This run uses the IHP SG13G2 PDK with a modified .lib file. The gates' delay, capacitance and power values were changed, so the results differ from those of the original IHP SG13G2. The other PDK files (.lef, .gds, wire RC) are unchanged.

==> src/rtl/nec_ir_decoder.sv <==
// NEC infrared frame decoder: measures mark/space runs on a tick time base,
// decodes 32-bit LSB-first frames and repeat codes, and strobes valid/repeat/error.
module nec_ir_decoder #(
  parameter int TICK_DIV   = 3516,
  parameter int UNIT_TICKS = 8,
  parameter bit MARK_LEVEL = 1'b0,
  parameter bit ADDR_CHECK = 1'b1,
  parameter bit REPEAT_EN  = 1'b1
) (
  input  logic        clk,
  input  logic        reset,
  input  logic        signal,
  output logic [15:0] address,
  output logic [7:0]  command,
  output logic        valid,
  output logic        repeat_code,
  output logic        error,
  output logic        busy
);

  localparam int RW = $clog2(20 * UNIT_TICKS + 2);
  localparam int PW = (TICK_DIV > 1) ? $clog2(TICK_DIV) : 1;

  localparam logic [RW-1:0] RUN_SAT    = RW'(20 * UNIT_TICKS + 1);
  localparam logic [RW-1:0] HALF_U     = RW'(UNIT_TICKS / 2);
  localparam logic [RW-1:0] TWO_U      = RW'(2 * UNIT_TICKS);
  localparam logic [RW-1:0] THREE_U    = RW'(3 * UNIT_TICKS);
  localparam logic [RW-1:0] FOUR_U     = RW'(4 * UNIT_TICKS);
  localparam logic [RW-1:0] FIVE_U     = RW'(5 * UNIT_TICKS);
  localparam logic [RW-1:0] SEVEN_U    = RW'(7 * UNIT_TICKS);
  localparam logic [RW-1:0] NINE_U     = RW'(9 * UNIT_TICKS);
  localparam logic [RW-1:0] FOURTEEN_U = RW'(14 * UNIT_TICKS);
  localparam logic [RW-1:0] EIGHTEEN_U = RW'(18 * UNIT_TICKS);
  localparam logic [PW-1:0] PRE_LAST   = PW'(TICK_DIV - 1);

  typedef enum logic [2:0] {
    IDLE,
    LEAD_MARK,
    LEAD_SPACE,
    BIT_MARK,
    BIT_SPACE,
    STOP_MARK,
    REP_STOP
  } state_t;

  state_t        state;
  logic          sync0, sync1, sync_d;
  logic          sig_edge, is_mark;
  logic [PW-1:0] pre_cnt;
  logic          tick;
  logic [RW-1:0] run_cnt, run_next;
  logic [4:0]    bit_cnt;
  logic [31:0]   frame;
  logic          seen;

  logic is_leader, is_frame_space, is_rep_space, is_bit_mark, is_zero, is_one;
  logic check_ok, fail, done_frame, done_rep;

  // Two-flop synchronizer plus one delay flop for edge detection.
  always_ff @(posedge clk or posedge reset) begin
    if (reset) begin
      sync0  <= ~MARK_LEVEL;
      sync1  <= ~MARK_LEVEL;
      sync_d <= ~MARK_LEVEL;
    end else begin
      sync0  <= signal;
      sync1  <= sync0;
      sync_d <= sync1;
    end
  end

  assign sig_edge = sync1 ^ sync_d;
  assign is_mark  = (sync1 == MARK_LEVEL);

  always_ff @(posedge clk or posedge reset) begin
    if (reset)     pre_cnt <= '0;
    else if (tick) pre_cnt <= '0;
    else           pre_cnt <= pre_cnt + 1'b1;
  end

  assign tick = (pre_cnt == PRE_LAST);

  // A tick coinciding with an edge is counted before the run is classified.
  assign run_next = (tick && run_cnt != RUN_SAT) ? run_cnt + 1'b1 : run_cnt;

  assign is_leader      = (run_next >= FOURTEEN_U) && (run_next <= EIGHTEEN_U);
  assign is_frame_space = (run_next >= SEVEN_U) && (run_next <= NINE_U);
  assign is_rep_space   = (run_next >= THREE_U) && (run_next < FIVE_U);
  assign is_bit_mark    = (run_next >= HALF_U) && (run_next < TWO_U);
  assign is_zero        = (run_next >= HALF_U) && (run_next < TWO_U);
  assign is_one         = (run_next >= TWO_U) && (run_next < FOUR_U);

  assign check_ok = (frame[31:24] == ~frame[23:16]) &&
                    (!ADDR_CHECK || (frame[15:8] == ~frame[7:0]));

  always_comb begin
    fail       = 1'b0;
    done_frame = 1'b0;
    done_rep   = 1'b0;
    if (state != IDLE) begin
      if (run_next == RUN_SAT) begin
        fail = 1'b1;
      end else if (sig_edge) begin
        case (state)
          LEAD_MARK:  fail = !is_leader;
          LEAD_SPACE: fail = !(is_frame_space || (REPEAT_EN && is_rep_space));
          BIT_MARK:   fail = !is_bit_mark;
          BIT_SPACE:  fail = !(is_zero || is_one);
          STOP_MARK: begin
            fail       = !(is_bit_mark && check_ok);
            done_frame = is_bit_mark && check_ok;
          end
          REP_STOP: begin
            fail     = !(is_bit_mark && seen);
            done_rep = is_bit_mark && seen;
          end
          default: fail = 1'b0;
        endcase
      end
    end
  end

  // Main FSM; also owns the run counter so it can be cleared on return to IDLE.
  always_ff @(posedge clk or posedge reset) begin
    if (reset) begin
      state       <= IDLE;
      run_cnt     <= '0;
      bit_cnt     <= '0;
      frame       <= '0;
      seen        <= 1'b0;
      address     <= '0;
      command     <= '0;
      valid       <= 1'b0;
      repeat_code <= 1'b0;
      error       <= 1'b0;
      busy        <= 1'b0;
    end else begin
      valid       <= 1'b0;
      repeat_code <= 1'b0;
      error       <= 1'b0;
      run_cnt     <= sig_edge ? '0 : run_next;
      if (fail) begin
        error   <= 1'b1;
        seen    <= 1'b0;
        state   <= IDLE;
        busy    <= 1'b0;
        run_cnt <= '0;
      end else if (done_frame) begin
        valid   <= 1'b1;
        seen    <= 1'b1;
        command <= frame[23:16];
        address <= ADDR_CHECK ? {8'h00, frame[7:0]} : frame[15:0];
        state   <= IDLE;
        busy    <= 1'b0;
        run_cnt <= '0;
      end else if (done_rep) begin
        repeat_code <= 1'b1;
        state       <= IDLE;
        busy        <= 1'b0;
        run_cnt     <= '0;
      end else if (sig_edge) begin
        case (state)
          IDLE: begin
            if (is_mark) begin
              state <= LEAD_MARK;
              busy  <= 1'b1;
            end
          end
          LEAD_MARK: state <= LEAD_SPACE;
          LEAD_SPACE: begin
            if (is_frame_space) begin
              state   <= BIT_MARK;
              bit_cnt <= '0;
            end else begin
              state <= REP_STOP;
            end
          end
          BIT_MARK: state <= BIT_SPACE;
          BIT_SPACE: begin
            frame <= {is_one, frame[31:1]};
            if (bit_cnt == 5'd31) begin
              state <= STOP_MARK;
            end else begin
              bit_cnt <= bit_cnt + 5'd1;
              state   <= BIT_MARK;
            end
          end
          default: state <= state;
        endcase
      end
    end
  end

endmodule

==> config.mk <==
export PLATFORM = ihp-sg13g2
export DESIGN_NAME = nec_ir_decoder
export DESIGN_NICKNAME = d
export VERILOG_FILES = /design/src/rtl/nec_ir_decoder.sv
export SDC_FILE = /design/constraint.sdc
export NUM_CORES = 1
export LEC_CHECK = 0
export BUFFER_PORTS_ARGS = -buffer_cell sg13g2_buf_2
export CAP_MARGIN = 20
export CORE_ASPECT_RATIO = 1.75
export CORE_MARGIN = 20
export CORE_UTILIZATION = 61
export CTS_CLUSTER_DIAMETER = 150
export CTS_CLUSTER_SIZE = 6
export DETAILED_ROUTE_END_ITERATION = 7
export LIB_FILES = /design/modified/sg13g2_stdcell_typ_1p20V_25C.lib
export PLACE_DENSITY = 0.83
export SLEW_MARGIN = 20
export SYNTH_ARGS = -nofsm -noshare
export SYNTH_HDL_FRONTEND = slang
export SYNTH_SLANG_ARGS = --single-unit
==> constraint.sdc <==
create_clock -name clk -period 4.05 [get_ports clk]
set_input_delay 0.81 -clock clk [delete_from_list [all_inputs] [get_ports clk]]
set_output_delay 0.81 -clock clk [all_outputs]
set_load 0.01 [all_outputs]
==> ihp-sg13g2_excerpts/config.mk <==
# Excerpt of ihp-sg13g2/config.mk
# The design's config.mk overrides what is set with ?=.
export DONT_USE_CELLS += \
sg13g2_lgcp_1 \
sg13g2_sighold \
sg13g2_slgcp_1 \
sg13g2_dfrbp_2
export IO_PLACER_V ?= Metal2
export IO_PLACER_H ?= Metal3
export MIN_ROUTING_LAYER    ?= Metal2
export MAX_ROUTING_LAYER    ?= Metal5
==> ihp-sg13g2_excerpts/tech.lef <==
# Excerpt of ihp-sg13g2/lef/sg13g2_tech.lef
LAYER Metal1
  TYPE ROUTING ;
  DIRECTION HORIZONTAL ;
  PITCH 0.42 ;
  WIDTH 0.16 ;
END Metal1
LAYER Metal2
  TYPE ROUTING ;
  DIRECTION VERTICAL ;
  PITCH 0.48 ;
  WIDTH 0.20 ;
END Metal2
LAYER Metal3
  TYPE ROUTING ;
  DIRECTION HORIZONTAL ;
  PITCH 0.42 ;
  WIDTH 0.20 ;
END Metal3
LAYER Metal4
  TYPE ROUTING ;
  DIRECTION VERTICAL ;
  PITCH 0.48 ;
  WIDTH 0.20 ;
END Metal4
LAYER Metal5
  TYPE ROUTING ;
  DIRECTION HORIZONTAL ;
  PITCH 0.42 ;
  WIDTH 0.20 ;
END Metal5
# Excerpt of ihp-sg13g2/lef/sg13g2_stdcell.lef
SITE CoreSite
  CLASS CORE ;
  SIZE 0.48 BY 3.78 ;
END CoreSite
==> ihp-sg13g2_excerpts/setRC.tcl <==
# Excerpt of ihp-sg13g2/setRC.tcl
# Resistance in kohm and capacitance in pF, per um of wire. Final timing uses extracted values instead.
set_layer_rc -layer Metal2 -resistance 2.53519E-03 -capacitance 1.69121E-04
set_layer_rc -layer Metal3 -resistance 1.54329E-03 -capacitance 1.82832E-04
set_layer_rc -layer Metal4 -resistance 6.31424E-04 -capacitance 1.66454E-04
set_layer_rc -layer Metal5 -resistance 6.84051E-04 -capacitance 8.57431E-05
set_wire_rc -signal -resistance 2.07259E-03 -capacitance 1.73072E-04
set_wire_rc -clock -resistance 2.48603E-03 -capacitance 1.44812E-04
==> ihp-sg13g2_excerpts/modified/cells.lib <==
/* Modified .lib (not the original IHP SG13G2 values) */
/* Excerpt of the modified library that the flow read. It holds, for a selection of cell families,
   the type with the most instances after synthesis (run 1). It also covers part of the worst setup
   path after synthesis (run 1). Some of that path's arcs have their delay table, with only the
   index points near the path's slews and loads. Of an arc's conditions, only those that set its
   delay on the path are kept. Further tables are examples, with their first few index points only.
   Other cells, attributes and tables are omitted. */
/* /design/modified/sg13g2_stdcell_typ_1p20V_25C.lib (modified) */
library (sg13g2_stdcell_typ_1p20V_25C) {
  delay_model : table_lookup;
  capacitive_load_unit (1,pf);
  leakage_power_unit : "1pW";
  time_unit : "1ns";
  voltage_unit : "1V";
  input_threshold_pct_fall : 50;
  input_threshold_pct_rise : 50;
  nom_voltage : 1.2;
  output_threshold_pct_fall : 50;
  output_threshold_pct_rise : 50;
  slew_lower_threshold_pct_fall : 20;
  slew_lower_threshold_pct_rise : 20;
  slew_upper_threshold_pct_fall : 80;
  slew_upper_threshold_pct_rise : 80;
  power_lut_template (POWER_7x7ds1) {
    variable_1 : input_transition_time;
    variable_2 : total_output_net_capacitance;
  }
  lu_table_template (TIMING_DELAY_7x7ds1) {
    variable_1 : input_net_transition;
    variable_2 : total_output_net_capacitance;
  }
  power_lut_template (passive_POWER_7x1ds1) {
    variable_1 : input_transition_time;
  }
  cell (sg13g2_a21oi_1) {
    area : 9.072;
    cell_leakage_power : 52.6594;
    pin (Y) {
      direction : "output";
      function : "!((A1*A2)+B1)";
    }
    pin (A1) {
      direction : "input";
      capacitance : 0.00310434;
    }
    pin (A2) {
      direction : "input";
      capacitance : 0.00314097;
    }
    pin (B1) {
      direction : "input";
      capacitance : 0.00296464;
    }
  }
  cell (sg13g2_a221oi_1) {
    area : 14.5152;
    pin (Y) {
      direction : "output";
      function : "!((A1*A2)+(B1*B2)+C1)";
      timing () {
        related_pin : "B2";
        timing_sense : negative_unate;
        timing_type : combinational;
        when : "(A1 * !A2 * B1 * !C1)";
        cell_rise (TIMING_DELAY_7x7ds1) {
          index_1 ("0.0186, 0.0966, 0.174");
          index_2 ("0.001, 0.0234");
          values ( \
            "0.108409, 0.309969", \
            "0.13763, 0.340966", \
            "0.159064, 0.367984" \
          );
        }
      }
    }
    pin (A1) {
      direction : "input";
      capacitance : 0.00305555;
    }
    pin (A2) {
      direction : "input";
      capacitance : 0.00309254;
    }
    pin (B1) {
      direction : "input";
      capacitance : 0.00301227;
    }
    pin (B2) {
      direction : "input";
      capacitance : 0.00311121;
    }
    pin (C1) {
      direction : "input";
      capacitance : 0.00294158;
    }
  }
  cell (sg13g2_and2_1) {
    area : 9.072;
    cell_leakage_power : 92.1987;
    pin (X) {
      direction : "output";
      function : "(A*B)";
    }
    pin (A) {
      direction : "input";
      capacitance : 0.00236458;
    }
    pin (B) {
      direction : "input";
      capacitance : 0.00235859;
    }
  }
  cell (sg13g2_and4_1) {
    area : 14.5152;
    pin (X) {
      direction : "output";
      function : "(A*B*C*D)";
      timing () {
        related_pin : "D";
        timing_sense : positive_unate;
        timing_type : combinational;
        cell_rise (TIMING_DELAY_7x7ds1) {
          index_1 ("0.0966, 0.174, 0.3294");
          index_2 ("0.001, 0.0234, 0.039");
          values ( \
            "0.130743, 0.195661, 0.231073", \
            "0.146755, 0.212489, 0.247893", \
            "0.171371, 0.239221, 0.275246" \
          );
        }
      }
    }
    pin (A) {
      direction : "input";
      capacitance : 0.00220389;
    }
    pin (B) {
      direction : "input";
      capacitance : 0.00232108;
    }
    pin (C) {
      direction : "input";
      capacitance : 0.00231681;
    }
    pin (D) {
      direction : "input";
      capacitance : 0.00232421;
    }
  }
  cell (sg13g2_buf_1) {
    area : 7.2576;
    cell_leakage_power : 78.3251;
    pin (X) {
      direction : "output";
      function : "A";
    }
    pin (A) {
      direction : "input";
      capacitance : 0.00208232;
    }
  }
  cell (sg13g2_buf_4) {
    area : 14.5152;
    pin (X) {
      direction : "output";
      function : "A";
      timing () {
        related_pin : "A";
        timing_sense : positive_unate;
        timing_type : combinational;
        cell_rise (TIMING_DELAY_7x7ds1) {
          index_1 ("0.0186, 0.0966, 0.174");
          index_2 ("0.001, 0.0936");
          values ( \
            "0.0602333, 0.124501", \
            "0.0956777, 0.160951", \
            "0.120759, 0.188134" \
          );
        }
      }
    }
    pin (A) {
      direction : "input";
      capacitance : 0.00340598;
    }
  }
  cell (sg13g2_dfrbpq_1) {
    area : 48.9888;
    cell_leakage_power : 275.679;
    pin (Q) {
      direction : "output";
      function : "IQ";
      timing () {
        related_pin : "CLK";
        timing_sense : non_unate;
        timing_type : rising_edge;
        cell_rise (TIMING_DELAY_7x7ds1) {
          index_1 ("0.0186, 0.0966");
          index_2 ("0.001, 0.0234");
          values ( \
            "0.131302, 0.186107", \
            "0.162862, 0.21815" \
          );
        }
      }
    }
    pin (CLK) {
      direction : "input";
      capacitance : 0.00312974;
      internal_power () {
        rise_power (passive_POWER_7x1ds1) {
          index_1 ("0.0186, 0.0966, 0.174");
          values ( \
            "0.00972118, 0.00938124, 0.00940447" \
          );
        }
      }
    }
    pin (D) {
      direction : "input";
      capacitance : 0.00160417;
    }
    pin (RESET_B) {
      direction : "input";
      capacitance : 0.00574793;
    }
    ff (IQ,IQN) {
      clear : "RESET_B'";
      clocked_on : "CLK";
      next_state : "D";
    }
  }
  cell (sg13g2_inv_1) {
    area : 5.4432;
    cell_leakage_power : 29.6115;
    pin (Y) {
      direction : "output";
      function : "!(A)";
      timing () {
        related_pin : "A";
        timing_sense : negative_unate;
        timing_type : combinational;
        cell_rise (TIMING_DELAY_7x7ds1) {
          index_1 ("0.0186, 0.0966");
          index_2 ("0.001, 0.0234, 0.039");
          values ( \
            "0.0197421, 0.081501, 0.123012", \
            "0.0382401, 0.122284, 0.165448" \
          );
        }
      }
    }
    pin (A) {
      direction : "input";
      capacitance : 0.00318287;
    }
  }
  cell (sg13g2_mux2_1) {
    area : 18.144;
    cell_leakage_power : 113.316;
    pin (X) {
      direction : "output";
      function : "(!S*A0)+(S*A1)";
      internal_power () {
        related_pin : "S";
        rise_power (POWER_7x7ds1) {
          index_1 ("0.0186, 0.0966, 0.174");
          index_2 ("0.001, 0.0234, 0.039");
          values ( \
            "0.00626297, 0.00652559, 0.00654456", \
            "0.00619995, 0.00644924, 0.00648954", \
            "0.00617842, 0.00637886, 0.00642137" \
          );
        }
      }
    }
    pin (A0) {
      direction : "input";
      capacitance : 0.00286397;
    }
    pin (A1) {
      direction : "input";
      capacitance : 0.00297115;
    }
    pin (S) {
      direction : "input";
      capacitance : 0.00520182;
    }
  }
  cell (sg13g2_mux2_2) {
    area : 19.9584;
    pin (X) {
      direction : "output";
      function : "(!S*A0)+(S*A1)";
      timing () {
        related_pin : "S";
        timing_sense : negative_unate;
        timing_type : combinational;
        when : "(A0 * !A1)";
        cell_fall (TIMING_DELAY_7x7ds1) {
          index_1 ("0.0186, 0.0966, 0.174");
          index_2 ("0.001, 0.0468, 0.078");
          values ( \
            "0.142364, 0.212313, 0.246165", \
            "0.172052, 0.242225, 0.275903", \
            "0.191015, 0.261016, 0.294842" \
          );
        }
      }
    }
    pin (A0) {
      direction : "input";
      capacitance : 0.00285524;
    }
    pin (A1) {
      direction : "input";
      capacitance : 0.00296153;
    }
    pin (S) {
      direction : "input";
      capacitance : 0.00519345;
    }
  }
  cell (sg13g2_nand3_1) {
    area : 9.072;
    cell_leakage_power : 65.3886;
    pin (Y) {
      direction : "output";
      function : "!(A*B*C)";
    }
    pin (A) {
      direction : "input";
      capacitance : 0.0025054;
    }
    pin (B) {
      direction : "input";
      capacitance : 0.00261826;
    }
    pin (C) {
      direction : "input";
      capacitance : 0.00259188;
    }
  }
  cell (sg13g2_nand4_1) {
    area : 10.8864;
    pin (Y) {
      direction : "output";
      function : "!(A*B*C*D)";
      timing () {
        related_pin : "D";
        timing_sense : negative_unate;
        timing_type : combinational;
        cell_fall (TIMING_DELAY_7x7ds1) {
          index_1 ("0.0186, 0.0966, 0.174, 0.3294");
          index_2 ("0.001, 0.0234, 0.039");
          values ( \
            "0.102866, 0.323504, 0.475464", \
            "0.134905, 0.359581, 0.51199", \
            "0.15686, 0.388661, 0.541736", \
            "0.189088, 0.438979, 0.595903" \
          );
        }
      }
    }
    pin (A) {
      direction : "input";
      capacitance : 0.0024978;
    }
    pin (B) {
      direction : "input";
      capacitance : 0.002619;
    }
    pin (C) {
      direction : "input";
      capacitance : 0.00263529;
    }
    pin (D) {
      direction : "input";
      capacitance : 0.00260943;
    }
  }
  cell (sg13g2_nor2_1) {
    area : 7.2576;
    cell_leakage_power : 44.7787;
    pin (Y) {
      direction : "output";
      function : "!(A+B)";
    }
    pin (A) {
      direction : "input";
      capacitance : 0.00364882;
    }
    pin (B) {
      direction : "input";
      capacitance : 0.00350287;
    }
  }
  cell (sg13g2_nor4_2) {
    area : 21.7728;
    pin (Y) {
      direction : "output";
      function : "!(A+B+C+D)";
      timing () {
        related_pin : "A";
        timing_sense : negative_unate;
        timing_type : combinational;
        cell_rise (TIMING_DELAY_7x7ds1) {
          index_1 ("0.0966, 0.174, 0.3294");
          index_2 ("0.001, 0.0468");
          values ( \
            "0.174925, 0.527514", \
            "0.196242, 0.552517", \
            "0.225199, 0.596447" \
          );
        }
      }
    }
    pin (A) {
      direction : "input";
      capacitance : 0.00691066;
    }
    pin (B) {
      direction : "input";
      capacitance : 0.00686059;
    }
    pin (C) {
      direction : "input";
      capacitance : 0.00680647;
    }
    pin (D) {
      direction : "input";
      capacitance : 0.00664076;
    }
  }
  cell (sg13g2_o21ai_1) {
    area : 9.072;
    cell_leakage_power : 64.5864;
    pin (Y) {
      direction : "output";
      function : "!((A1+A2)*B1)";
      timing () {
        related_pin : "A1";
        timing_sense : negative_unate;
        timing_type : combinational;
        cell_rise (TIMING_DELAY_7x7ds1) {
          index_1 ("0.0186, 0.0966");
          index_2 ("0.001, 0.0234");
          values ( \
            "0.0521364, 0.174429", \
            "0.0743717, 0.199705" \
          );
        }
      }
    }
    pin (A1) {
      direction : "input";
      capacitance : 0.00306811;
    }
    pin (A2) {
      direction : "input";
      capacitance : 0.00303995;
    }
    pin (B1) {
      direction : "input";
      capacitance : 0.00292076;
    }
  }
  cell (sg13g2_or4_1) {
    area : 14.5152;
    cell_leakage_power : 60.8134;
    pin (X) {
      direction : "output";
      function : "(A+B+C+D)";
      timing () {
        related_pin : "A";
        timing_sense : positive_unate;
        timing_type : combinational;
        cell_rise (TIMING_DELAY_7x7ds1) {
          index_1 ("0.0186, 0.0966, 0.174");
          index_2 ("0.001, 0.0234");
          values ( \
            "0.0466095, 0.0946618", \
            "0.0763347, 0.124281", \
            "0.0968753, 0.145674" \
          );
        }
      }
    }
    pin (A) {
      direction : "input";
      capacitance : 0.00209616;
    }
    pin (B) {
      direction : "input";
      capacitance : 0.00202269;
    }
    pin (C) {
      direction : "input";
      capacitance : 0.00199616;
    }
    pin (D) {
      direction : "input";
      capacitance : 0.00192965;
    }
  }
  cell (sg13g2_tielo) {
    area : 7.2576;
    cell_leakage_power : 26.0316;
    pin (L_LO) {
      direction : "output";
      function : "0";
    }
  }
  cell (sg13g2_xor2_1) {
    area : 14.5152;
    cell_leakage_power : 73.9268;
    pin (X) {
      direction : "output";
      function : "(A^B)";
      timing () {
        related_pin : "A";
        timing_sense : positive_unate;
        timing_type : combinational;
        when : "!B";
        cell_rise (TIMING_DELAY_7x7ds1) {
          index_1 ("0.0186, 0.0966");
          index_2 ("0.001, 0.0234, 0.039");
          values ( \
            "0.0545949, 0.156286, 0.225029", \
            "0.0826135, 0.18379, 0.252703" \
          );
        }
      }
      internal_power () {
        related_pin : "B";
        rise_power (POWER_7x7ds1) {
          index_1 ("0.0186, 0.0966");
          index_2 ("0.001, 0.0234, 0.039");
          values ( \
            "0.00564038, 0.00530803, 0.00513621", \
            "0.00508723, 0.00504317, 0.00493216" \
          );
        }
      }
    }
    pin (A) {
      direction : "input";
      capacitance : 0.00574527;
    }
    pin (B) {
      direction : "input";
      capacitance : 0.00513561;
    }
  }
}
Results with the modified .lib:
# Word level (Yosys, flattened, before mapping)
# Index checks and enable logic that the tools add are counted.
# Widths: inputs -> output; s select.
[word_totals] reg_bits=84 input_bits=3 out_inout_bits=28 word_cells=122
[op_classes] add_sub_neg=3 magnitude_cmp=10 eq_ne=16 mux=43 n_bitwise=6 reduce_logical=29
[ops] op="$mux 8" n=5
[ops] op="$mux 1" n=25
[ops] op="$mux 3" n=7
[ops] op="$eq 8x8->1" n=2
[ops] op="$ge 8x5->1 const B" n=2
[ops] op="$lt 8x6->1 const B" n=2
[ops] op="$not 8->8" n=2
[ops] op="$pmux 3 s5" n=1
[ops] op="$add 12x1->12 const B" n=1
[ops] op="$eq 12x12->1 const B" n=1
[ops] op="$mux 12" n=1
[ops] op="$mux 5" n=2
[ops] op="$pmux 5 s2" n=1
[ops] op="$eq 3x3->1 const B" n=3
[ops] op="$logic_and 1x1->1" n=9
[ops] op="$add 8x1->8 const B" n=1
[ops] op="$eq 8x8->1 const B" n=1
[ops] op="$ge 8x3->1 const B" n=1
[ops] op="$ge 8x6->1 const B" n=1
[ops] op="$ge 8x7->1 const B" n=1
[ops] op="$le 8x7->1 const B" n=1
[ops] op="$le 8x8->1 const B" n=1
[ops] op="$lt 8x5->1 const B" n=1
[ops] op="$ne 8x8->1 const B" n=1
[ops] op="21 further kinds" n=34

# Logic depth before layout (Yosys ltp)
# Gate-level depths: netlist (run 1).
[logic_depth] ltp_word=13 depth_mapped=11 ltp_nobuf=9

# Worst setup path before layout (run 1)
# Ideal clock, no wire load.
[synth_path] path_type="reg2reg" startpoint="reg frame[5]" endpoint="reg frame[4]" setup_ns=0.102 arrival_ns=1.516 slack_ns=2.432 stages_incl_launch_ff=10 path_buffers=2 cell_sequence="dfrbpq_1 xor2_1 nand4_1 nor4_2 nand4_1 a221oi_1 and4_1 buf_2 buf_4 mux2_2"
[synth_between] elab_chain_len=11 word_cells_on_any_way=16 cone_classes="1 x eq/ne; 8 x mux; 3 x bitwise; 4 x reduce/logical"
[synth_rtl] element="start, declared" line="53" text="logic [31:0] frame;"
[synth_rtl] element="start signal, assigned" line="180" text="frame <= {is_one, frame[31:1]};"
[synth_rtl] element="$not 8->8" line="94" text="(!ADDR_CHECK || (frame[15:8] == ~frame[7:0]));"
[synth_rtl] element="$eq 8x8->1" line="94"
[synth_rtl] element="$logic_and 1x1->1" line="93" text="assign check_ok = (frame[31:24] == ~frame[23:16]) &&"
[synth_rtl] element="$logic_and 1x1->1" line="110, 111"
[synth_rtl] element="$logic_not 1->1" line="110" text="fail = !(is_bit_mark && check_ok);"
[synth_rtl] element="$pmux 1 s6" line="104" text="case (state)"
[synth_rtl] element="$mux 1" line="103" text="end else if (sig_edge) begin"
[synth_rtl] element="$mux 1" line="101" text="if (run_next == RUN_SAT) begin"
[synth_rtl] element="$mux 1" line="100" text="if (state != IDLE) begin"
[synth_rtl] element="$not 1->1 (no line)"
[synth_rtl] element="$reduce_and 5->1 (no line)"
# Parallel ways exist; a longest one is shown, timed or not.
# A chain may end at the register's enable or synchronous reset.

# Final worst setup path (run 1)
[layout_path] startpoint="reg frame[5]" endpoint="reg frame[18]"
[layout_between] elab_chain_len=11 word_cells_on_any_way=16 cone_classes="1 x eq/ne; 8 x mux; 3 x bitwise; 4 x reduce/logical"
[layout_rtl] element="$not 8->8 *" line="94"
[layout_rtl] element="$eq 8x8->1 *" line="94"
[layout_rtl] element="$logic_and 1x1->1 *" line="93"
[layout_rtl] element="$logic_and 1x1->1 *" line="110, 111"
[layout_rtl] element="$logic_not 1->1" line="110"
[layout_rtl] element="$pmux 1 s6" line="104"
[layout_rtl] element="$mux 1" line="103"
[layout_rtl] element="$mux 1" line="101"
[layout_rtl] element="$mux 1" line="100"
[layout_rtl] element="$not 1->1 (no line)"
[layout_rtl] element="$reduce_and 5->1 (no line) *"
# Every way passes the cells marked *; elsewhere a longest branch is shown, timed or not.

# Use of the excerpt's cells after synthesis (run 1)
[synth_cells_by_type] cell_type="dfrbpq_1" n=84 total_area_um2=4115.1
[synth_cells_by_type] cell_type="mux2_1" n=48 total_area_um2=870.9
[synth_cells_by_type] cell_type="nor2_1" n=28 total_area_um2=203.2
[synth_cells_by_type] cell_type="xor2_1" n=25 total_area_um2=362.9
[synth_cells_by_type] cell_type="a21oi_1" n=19 total_area_um2=172.4
[synth_cells_by_type] cell_type="nand3_1" n=16 total_area_um2=145.2
[synth_cells_by_type] cell_type="buf_1" n=15 total_area_um2=108.9
[synth_cells_by_type] cell_type="o21ai_1" n=14 total_area_um2=127.0
[synth_cells_by_type] cell_type="nand4_1" n=13 total_area_um2=141.5
[synth_cells_by_type] cell_type="inv_1" n=13 total_area_um2=70.8
[synth_cells_by_type] cell_type="buf_4" n=8 total_area_um2=116.1
[synth_cells_by_type] cell_type="and2_1" n=8 total_area_um2=72.6
[synth_cells_by_type] cell_type="nor4_2" n=3 total_area_um2=65.3
[synth_cells_by_type] cell_type="and4_1" n=3 total_area_um2=43.5
[synth_cells_by_type] cell_type="or4_1" n=3 total_area_um2=43.5
[synth_cells_by_type] cell_type="mux2_2" n=2 total_area_um2=39.9
[synth_cells_by_type] cell_type="a221oi_1" n=2 total_area_um2=29.0
[synth_cells_by_type] cell_type="tielo" n=1 total_area_um2=7.3
[synth_cells_by_type] cell_type="other types (15)" n=79 total_area_um2=811.0
[synth_cells_by_type] cell_type="total" n=384 total_area_um2=7546.1

# Slew, load and delay along the worst setup path after synthesis (run 1)
# Ideal clock, no wire load.
[synth_path_start] path_type="reg2reg" launch_clock_arrival_ns=0.0000
[synth_arcs] cell_type="dfrbpq_1" arc="CLK -> Q" edge_in_out="rise -> rise" input_slew_ns=0.0000 fanout=4 load_cap_pF=0.0146 arc_delay_ns=0.1570 out_arrival_ns=0.1570
[synth_arcs] cell_type="xor2_1" arc="A -> X" edge_in_out="rise -> rise" input_slew_ns=0.0583 fanout=1 load_cap_pF=0.0027 arc_delay_ns=0.0766 out_arrival_ns=0.2337
[synth_arcs] cell_type="nand4_1" arc="D -> Y" edge_in_out="rise -> fall" input_slew_ns=0.0406 fanout=1 load_cap_pF=0.0070 arc_delay_ns=0.1712 out_arrival_ns=0.4049
[synth_arcs] cell_type="nor4_2" arc="A -> Y" edge_in_out="fall -> rise" input_slew_ns=0.1433 fanout=2 load_cap_pF=0.0054 arc_delay_ns=0.2221 out_arrival_ns=0.6270
[synth_arcs] cell_type="nand4_1" arc="D -> Y" edge_in_out="rise -> fall" input_slew_ns=0.1545 fanout=1 load_cap_pF=0.0030 arc_delay_ns=0.1723 out_arrival_ns=0.7993
[synth_arcs] cell_type="a221oi_1" arc="B2 -> Y" edge_in_out="fall -> rise" input_slew_ns=0.1212 fanout=3 load_cap_pF=0.0080 arc_delay_ns=0.2082 out_arrival_ns=1.0076
[synth_arcs] cell_type="and4_1" arc="D -> X" edge_in_out="rise -> rise" input_slew_ns=0.1742 fanout=1 load_cap_pF=0.0024 arc_delay_ns=0.1510 out_arrival_ns=1.1586
[synth_arcs] cell_type="buf_2" arc="A -> X" edge_in_out="rise -> rise" input_slew_ns=0.0297 fanout=7 load_cap_pF=0.0268 arc_delay_ns=0.0858 out_arrival_ns=1.2444
[synth_arcs] cell_type="buf_4" arc="A -> X" edge_in_out="rise -> rise" input_slew_ns=0.0556 fanout=10 load_cap_pF=0.0525 arc_delay_ns=0.1130 out_arrival_ns=1.3574
[synth_arcs] cell_type="mux2_2" arc="S -> X" edge_in_out="rise -> fall" input_slew_ns=0.0585 fanout=1 load_cap_pF=0.0016 arc_delay_ns=0.1585 out_arrival_ns=1.5159
[synth_path_end] arrival_ns=1.5159 required_time_ns=3.9478 slack_ns=2.4318

Results with the modified .lib:
==> run metrics, run 1 <==
clk buf depth=2; Synth top area share=approximately 55%; Clock Sink Count=between 80 and 90; H-tree level count=4; Fin Setup TNS=0 ps; initial antenna violation count=0; Post-CTS Setup Repair Bufs=0; GPL Wtd Cong=approximately 0.46; Synth cell types=33; Setup Crit Path Kind=reg -> reg; run status=finished, violations left; Worst Hold Class=reg -> reg; final setup fails=0; critical path fanouts, max=8; Slowest-stage cell, CP=nor4_2; CTS tree=built; most frequent cells after synthesis=dfrbpq_1 (84), mux2_1 (48), nor2_1 (28); num tapcells=0; Mapped Avg Cell Area=approximately 20 um^2; R2R Setup Slk=approximately 1700 ps; Synth area leader=dfrbpq_1; synthesized flop and latch total=between 80 and 90; IO Count=31; final non-filler cell total=445; WHS=~160 ps; n_diodes=0; Worst EP arrival=approximately 2500 ps; count leader, synth=dfrbpq_1; Pwr per Cell Area=between 200 and 250 nW/um^2; Tightest Pin Transition=439 ps; Inst Count DP=around 420; TritonRoute pass-1 iters=4; Hold-fix buffers, CTS=0; Ys Warns=1; Iter 0 DRT Violations=approximately 170; Post-synth top flop=dfrbpq_1; post-DP HPWL=roughly 9000 um; cts bufs inserted=17; drt drc=0; post-layout min period=roughly 2300 ps; largest net degree at the start of global routing=17; post-CTS sizing=0; core footprint=about 12000 um^2; Setup Skew=between 6 and 7 ps; Most common cell on crit path=buf_1; Worst setup EP type=flop; FP Rows=38; die width=roughly 120 um; VDD IR-drop max=approximately 2800 uV; RSZ-0062 raised after global routing=no; Area Growth Syn to Fin=13.5%; Root Driver=buf_8; share of layout cells above drive strength 1=between 10% and 20%; Clock Latency Late Sink=between 200 and 250 ps; Port Buffers=22; Cells after Synth=roughly 380; max-fanout violation count=1; WP data required=approximately 4200 ps; max-cap viol count=0; Remaining Overflow, GRT=0; fin nets=438; Final Slew Violations=0; first-pass GRT wire length=about 19000 um; Clk pin slew, worst setup/hold paths=around 20 ps; Antenna Nets Post-Route=0; final hold vios=0; total wire length=roughly 12000 um; Seq/Total Area, Yosys=about 55%; period utilization=between 50 and 60%; via/cell ratio=roughly 6.6; Setup crit start kind=flop; WL per Instance=27.5 um; die area=between 20000 and 25000 um^2; ranking of synthesized cells by area=dfrbpq_1 (55%), mux2_1 (12%), xor2_1 (4.8%), nor2_1 (2.7%), a21oi_1 (2.3%); CP cell instances=xor2_1, nand4_1, nor4_2, nand4_1, a221oi_1, and4_1, buf_1, buf_1, buf_1, mux2_1; violated checks=max-fanout violations; via count=slightly below 3000; FMAX=about 0.43 GHz; overall global routing resource usage=between 7 and 8%; vias in the first global route=approximately 2800; Syn Std Cell Area=about 7500 um^2; Die Ht=about 190 um; Slew headroom=82.5%; Worst path max stage delay=approximately 290 ps; initial core utilization=between 60% and 70%; Leak=around 140 nW
[path summary, 6_finish.rpt]
check,cells past startpoint,end,start
worst max-delay path,10,frame[18],frame[5]
worst min-delay path,0,sync1,sync0
worst max register to register,10,frame[18],frame[5]
worst min register to register,0,sync1,sync0
max in group asynchronous,6,state[1],reset
min in group asynchronous,2,frame[9],reset
[registers in the layout (all words and copies together), names as in the netlist]
register	flops
repeat_code	1
frame	32
address	8
pre_cnt	12
error	1
seen	1
sync0	1
state	3
sync_d	1
busy	1
run_cnt	8
bit_cnt	5
sync1	1
command	8
valid	1
[critical path, delay by kind of cell (launching register included)]
kind	cells	cell delay [ps]
buf+inv	3	520
flops	1	180
compound gates	1	250
mux	1	170
xor+xnor	1	100
simple gates	4	1000
[per-layer routing]
layer	up-vias	GRT usage [%]	routed length (um)
Metal1	1505	-	-
Metal2	1325	23.1	7330
Metal3	101	8.80	4090
Metal4	0	0.582	840
Metal5	-	0	0
[placed cells by master, fill, tap and decap left out, drive strengths merged, types with 5 or more instances in the layout]
cell type and n:
dfrbpq 84, tielo 8, xor2 25, nand3 16, nor4 8, nand4 13, nor3 15, and3 6
mux2 50, inv 25, nor2 29, a21oi 19, o21ai 14, nand3b 5, buf 69, xnor2 11
nor2b 8, nand2 16, and2 8
[report_power, final]
part	total, mW	switching, mW	internal [mW]
Combinational	0.181	0.123	0.0582
Sequential	1.05	0.0226	1.03
Clock	0.796	0.265	0.530
Total	2.03	0.411	1.61
[through the flow]
stage | utilization, % | setup slack [ps] | cell area [um^2] | power, mW
after floorplan | - | 1540 | 7600 | 1.19
after global placement | 64.6 | 1900 | 7750 | 1.23
after detailed placement | 64.6 | 1740 | 7750 | 1.23
after CTS | 71.4 | 1700 | 8570 | 2.04
after global routing | 71.4 | 1550 | 8570 | 2.09
final | 71.4 | 1730 | 8570 | 2.03
[layout make-up]
class / instances / area, um^2
Fill cell: 500 / 3430
Clock buffer: 17 / 749
Inverter: 13 / 70.8
Multi-Input combinational cell: 259 / 3090
Clock inverter: 12 / 65.3
Sequential cell: 84 / 4120
Tie cell: 8 / 58.1
Timing Repair Buffer: 52 / 417
[cell families (layout without fill, tap and decap cells)]
group	after synthesis	in the layout	share of synthesized area, %
other cells	1	8	0.0962
mux	50	50	12.1
compound gates	36	36	4.52
xor+xnor	36	36	6.92
simple gates	137	137	17.5
flops	84	84	54.5
buf+inv	40	94	4.40
(Power assumes the default switching activity.)
==> run 2, diff against run 1 <==
- ABC_AREA: unset -> 1
- CORE_UTILIZATION: 61 -> 54
- PLACE_DENSITY: 0.83 -> 0.77
- clock period: 4.05 -> 2 ns (I/O delays scaled with it)
Results with the modified .lib:
==> run 2 against run 1 <==
Against the previous run: the run ends with max-fanout violations, negative setup slack unresolved; first-iteration DRC count grew 44%; clock skew about the same; non-clock buffer count up 42; sequential cell count did not move; largest power group unchanged.
==> run metrics, run 2 <==
initial core utilization=between 50% and 60%; ranking of synthesized cells by area=dfrbpq_1 (53%), o21ai_1 (9.4%), nand2_1 (6.9%), inv_1 (5.0%), xnor2_1 (4.1%); post-layout min period=~2100 ps; Setup crit start kind=flop; critical path fanouts, max=8; Clock Latency Late Sink=~240 ps; Final Slew Violations=0; setup ws final=-116 ps; Synth area leader=dfrbpq_1; Leak=approximately 180 nW; Synth cell types=31; die width=around 130 um; initial antenna violation count=0; die area=26000 um^2; most frequent cells in the layout=inv_1 (82), o21ai_1 (81), dfrbpq_1 (75); post-synthesis mux area share=2.33%; GPL Wtd Cong=around 0.53; CTS tree=built; via count=roughly 3700; leading cell type in the layout, fill and taps excluded=inv_1; Mapped Avg Cell Area=~16 um^2; clk buf depth=2; largest net degree at the start of global routing=17; Clock Sink Count=84; Seq/Total Area, Yosys=a little over half; run status=finished, violations left; Root Driver=buf_8; FF+latch area=slightly above 4000 um^2; Port Buffers=22; share of layout cells above drive strength 1=about 18%; Metal4 Routed Length=between 700 and 800 um; post-DP HPWL=between 9000 and 10000 um; FMAX=around 0.47 GHz; Pwr per Cell Area=between 400 and 500 nW/um^2; fin nets=590; Top reg by flops=frame; n_diodes=0; Setup Skew=6.11 ps; H-tree level count=4; FP Rows=around 40; final hold vios=0; overall global routing resource usage=between 7 and 8%; Iter 0 DRT Violations=237; TritonRoute pass-1 iters=4; Finished Core Util=about two thirds; worst reg-to-reg path cell count=21; area of the multi-input gates=just over 3000 um^2; count leader, synth=dfrbpq_1; IO Count=31; simple-gate share of the synthesized area=19.8%; fraction of the mapped netlist area in compound gates=a little under an eighth; core footprint=14000 um^2; Highest Signal Layer=Metal5; max-fanout violation count=1; fill count=between 600 and 700; num tapcells=0; Setup Crit Path Kind=reg -> reg; VDD IR-drop max=between 4000 and 5000 uV; Clk pin slew, worst setup/hold paths=~20 ps; violated checks=max-fanout violations, negative setup slack; Metal2 WL=approximately 8400 um; Remaining Overflow, GRT=0; Placement Setup Slack=-91.9 ps; hold path depth=0; Metal3 Wirelength=between 4000 and 5000 um; Area Growth Syn to Fin=21.9%; RSZ-0062 raised after global routing=yes; Worst EP arrival=~2300 ps; drt drc=0; WP data required=2130 ps; total wire length=14100 um; Ys Warns=1; first-pass GRT wire length=about 22000 um; Worst Hold Class=reg -> reg; max-cap viol count=0; Die Ht=between 150 and 200 um; Largest register FFs=32; vias in the first global route=between 3000 and 4000; Tightest Pin Transition=~350 ps; Synth top area share=52.9%; WL per Instance=roughly 24 um; Cells after Synth=492; fin area=~9500 um^2; Slew headroom=around 86%; most frequent cells after synthesis=dfrbpq_1 (84), o21ai_1 (81), nand2_1 (74); Largest regs=frame (32), pre_cnt (12); via/cell ratio=around 6.2; dpl cell area=8170 um^2; largest family of logic cells by synthesized area=simple AND/OR/NAND/NOR gates; final setup fails=44; post-synthesis xor/xnor area fraction=5.04%; period utilization=106%; Syn Std Cell Area=around 7800 um^2; Power, Total=4.20 mW; Worst setup EP type=flop; Post-synth top flop=dfrbpq_1; cts bufs inserted=17; Antenna Nets Post-Route=0; synthesized flop and latch total=84
[run 2: cell types whose count changed after synthesis, moves of 10 or more]
cell,change
xor2_1,-20
mux2_1,-38
nand2_1,+58
inv_1,+58
or2_1,+11
xnor2_1,+11
nor3_1,-10
o21ai_1,+67
[run 2: area by class of cell]
class / count / area share, %
clock buffer: 17 / 7.91
sequential: 84 / 43.6
inverter: 72 / 4.21
multi-input combinational: 310 / 32.8
tie: 8 / 0.613
timing repair buffer: 94 / 10.2
clock inverter: 12 / 0.689
[run 2: path summary, 6_finish.rpt]
check / startpoint / endpoint / slack [ps]
worst max-delay path: pre_cnt[3] / frame[23] / -120
worst min-delay path: sync0 / sync1 / 160
worst max register to register: pre_cnt[3] / frame[23] / -120
worst min register to register: sync0 / sync1 / 160
max in group asynchronous: reset / command[1] / 1180
min in group asynchronous: reset / seen / 520
[run 2: per-stage QoR]
step | cells | hold slack [ps] | setup TNS (ps)
after CTS | 579 | 162 | -67.7
after floorplan | 499 | 154 | 0
after global routing | 597 | 166 | -10610
final | 597 | 161 | -3230
after detailed placement | 548 | 156 | -1500
after global placement | 548 | 156 | -522
[run 2: worst max-delay path, cell delays in order (launching register included)]
cell and delay [ps]:
dfrbpq_2 170, nand2_2 60, or2_1 80, or3_1 120, or4_1 170, or4_1 160, buf_1 60, xnor2_1 70
or2_2 110, o21ai_1 40, inv_1 40, o21ai_1 70, o21ai_1 40, or2_1 70, o21ai_1 100, nand2_2 90
nand2_2 70, nand3_1 100, buf_2 120, buf_8 80, buf_8 60, mux2_1 120
[run 2: metal layers]
layer | vias up | GRT usage (%)
Metal5 | - | 0
Metal4 | 2 | 0.424
Metal3 | 155 | 9.22
Metal2 | 1690 | 21.8
Metal1 | 1850 | -
[run 2: kinds of logic (layout without fill, tap and decap cells)]
logic type,after synthesis,after routing
DFF,84,84
other,1,8
buffers and inverters,97,195
xor gates and xnor gates,27,27
muxes,10,10
and+or+nand+nor,175,175
AOI/OAI and AO/OA,98,98
[run 2: power by group]
group	switching (mW)	total, mW	internal [mW]
registers	0.0349	2.10	2.07
logic	0.294	0.474	0.180
clock network	0.547	1.62	1.07
[run 2: what timing repair did]
action,in CTS,in global routing
hold endpoints to repair,0,0
gates resized for setup,7,60
pin swaps,3,23
setup buffers,2,19
setup endpoints to repair,34,44
hold buffers,0,0
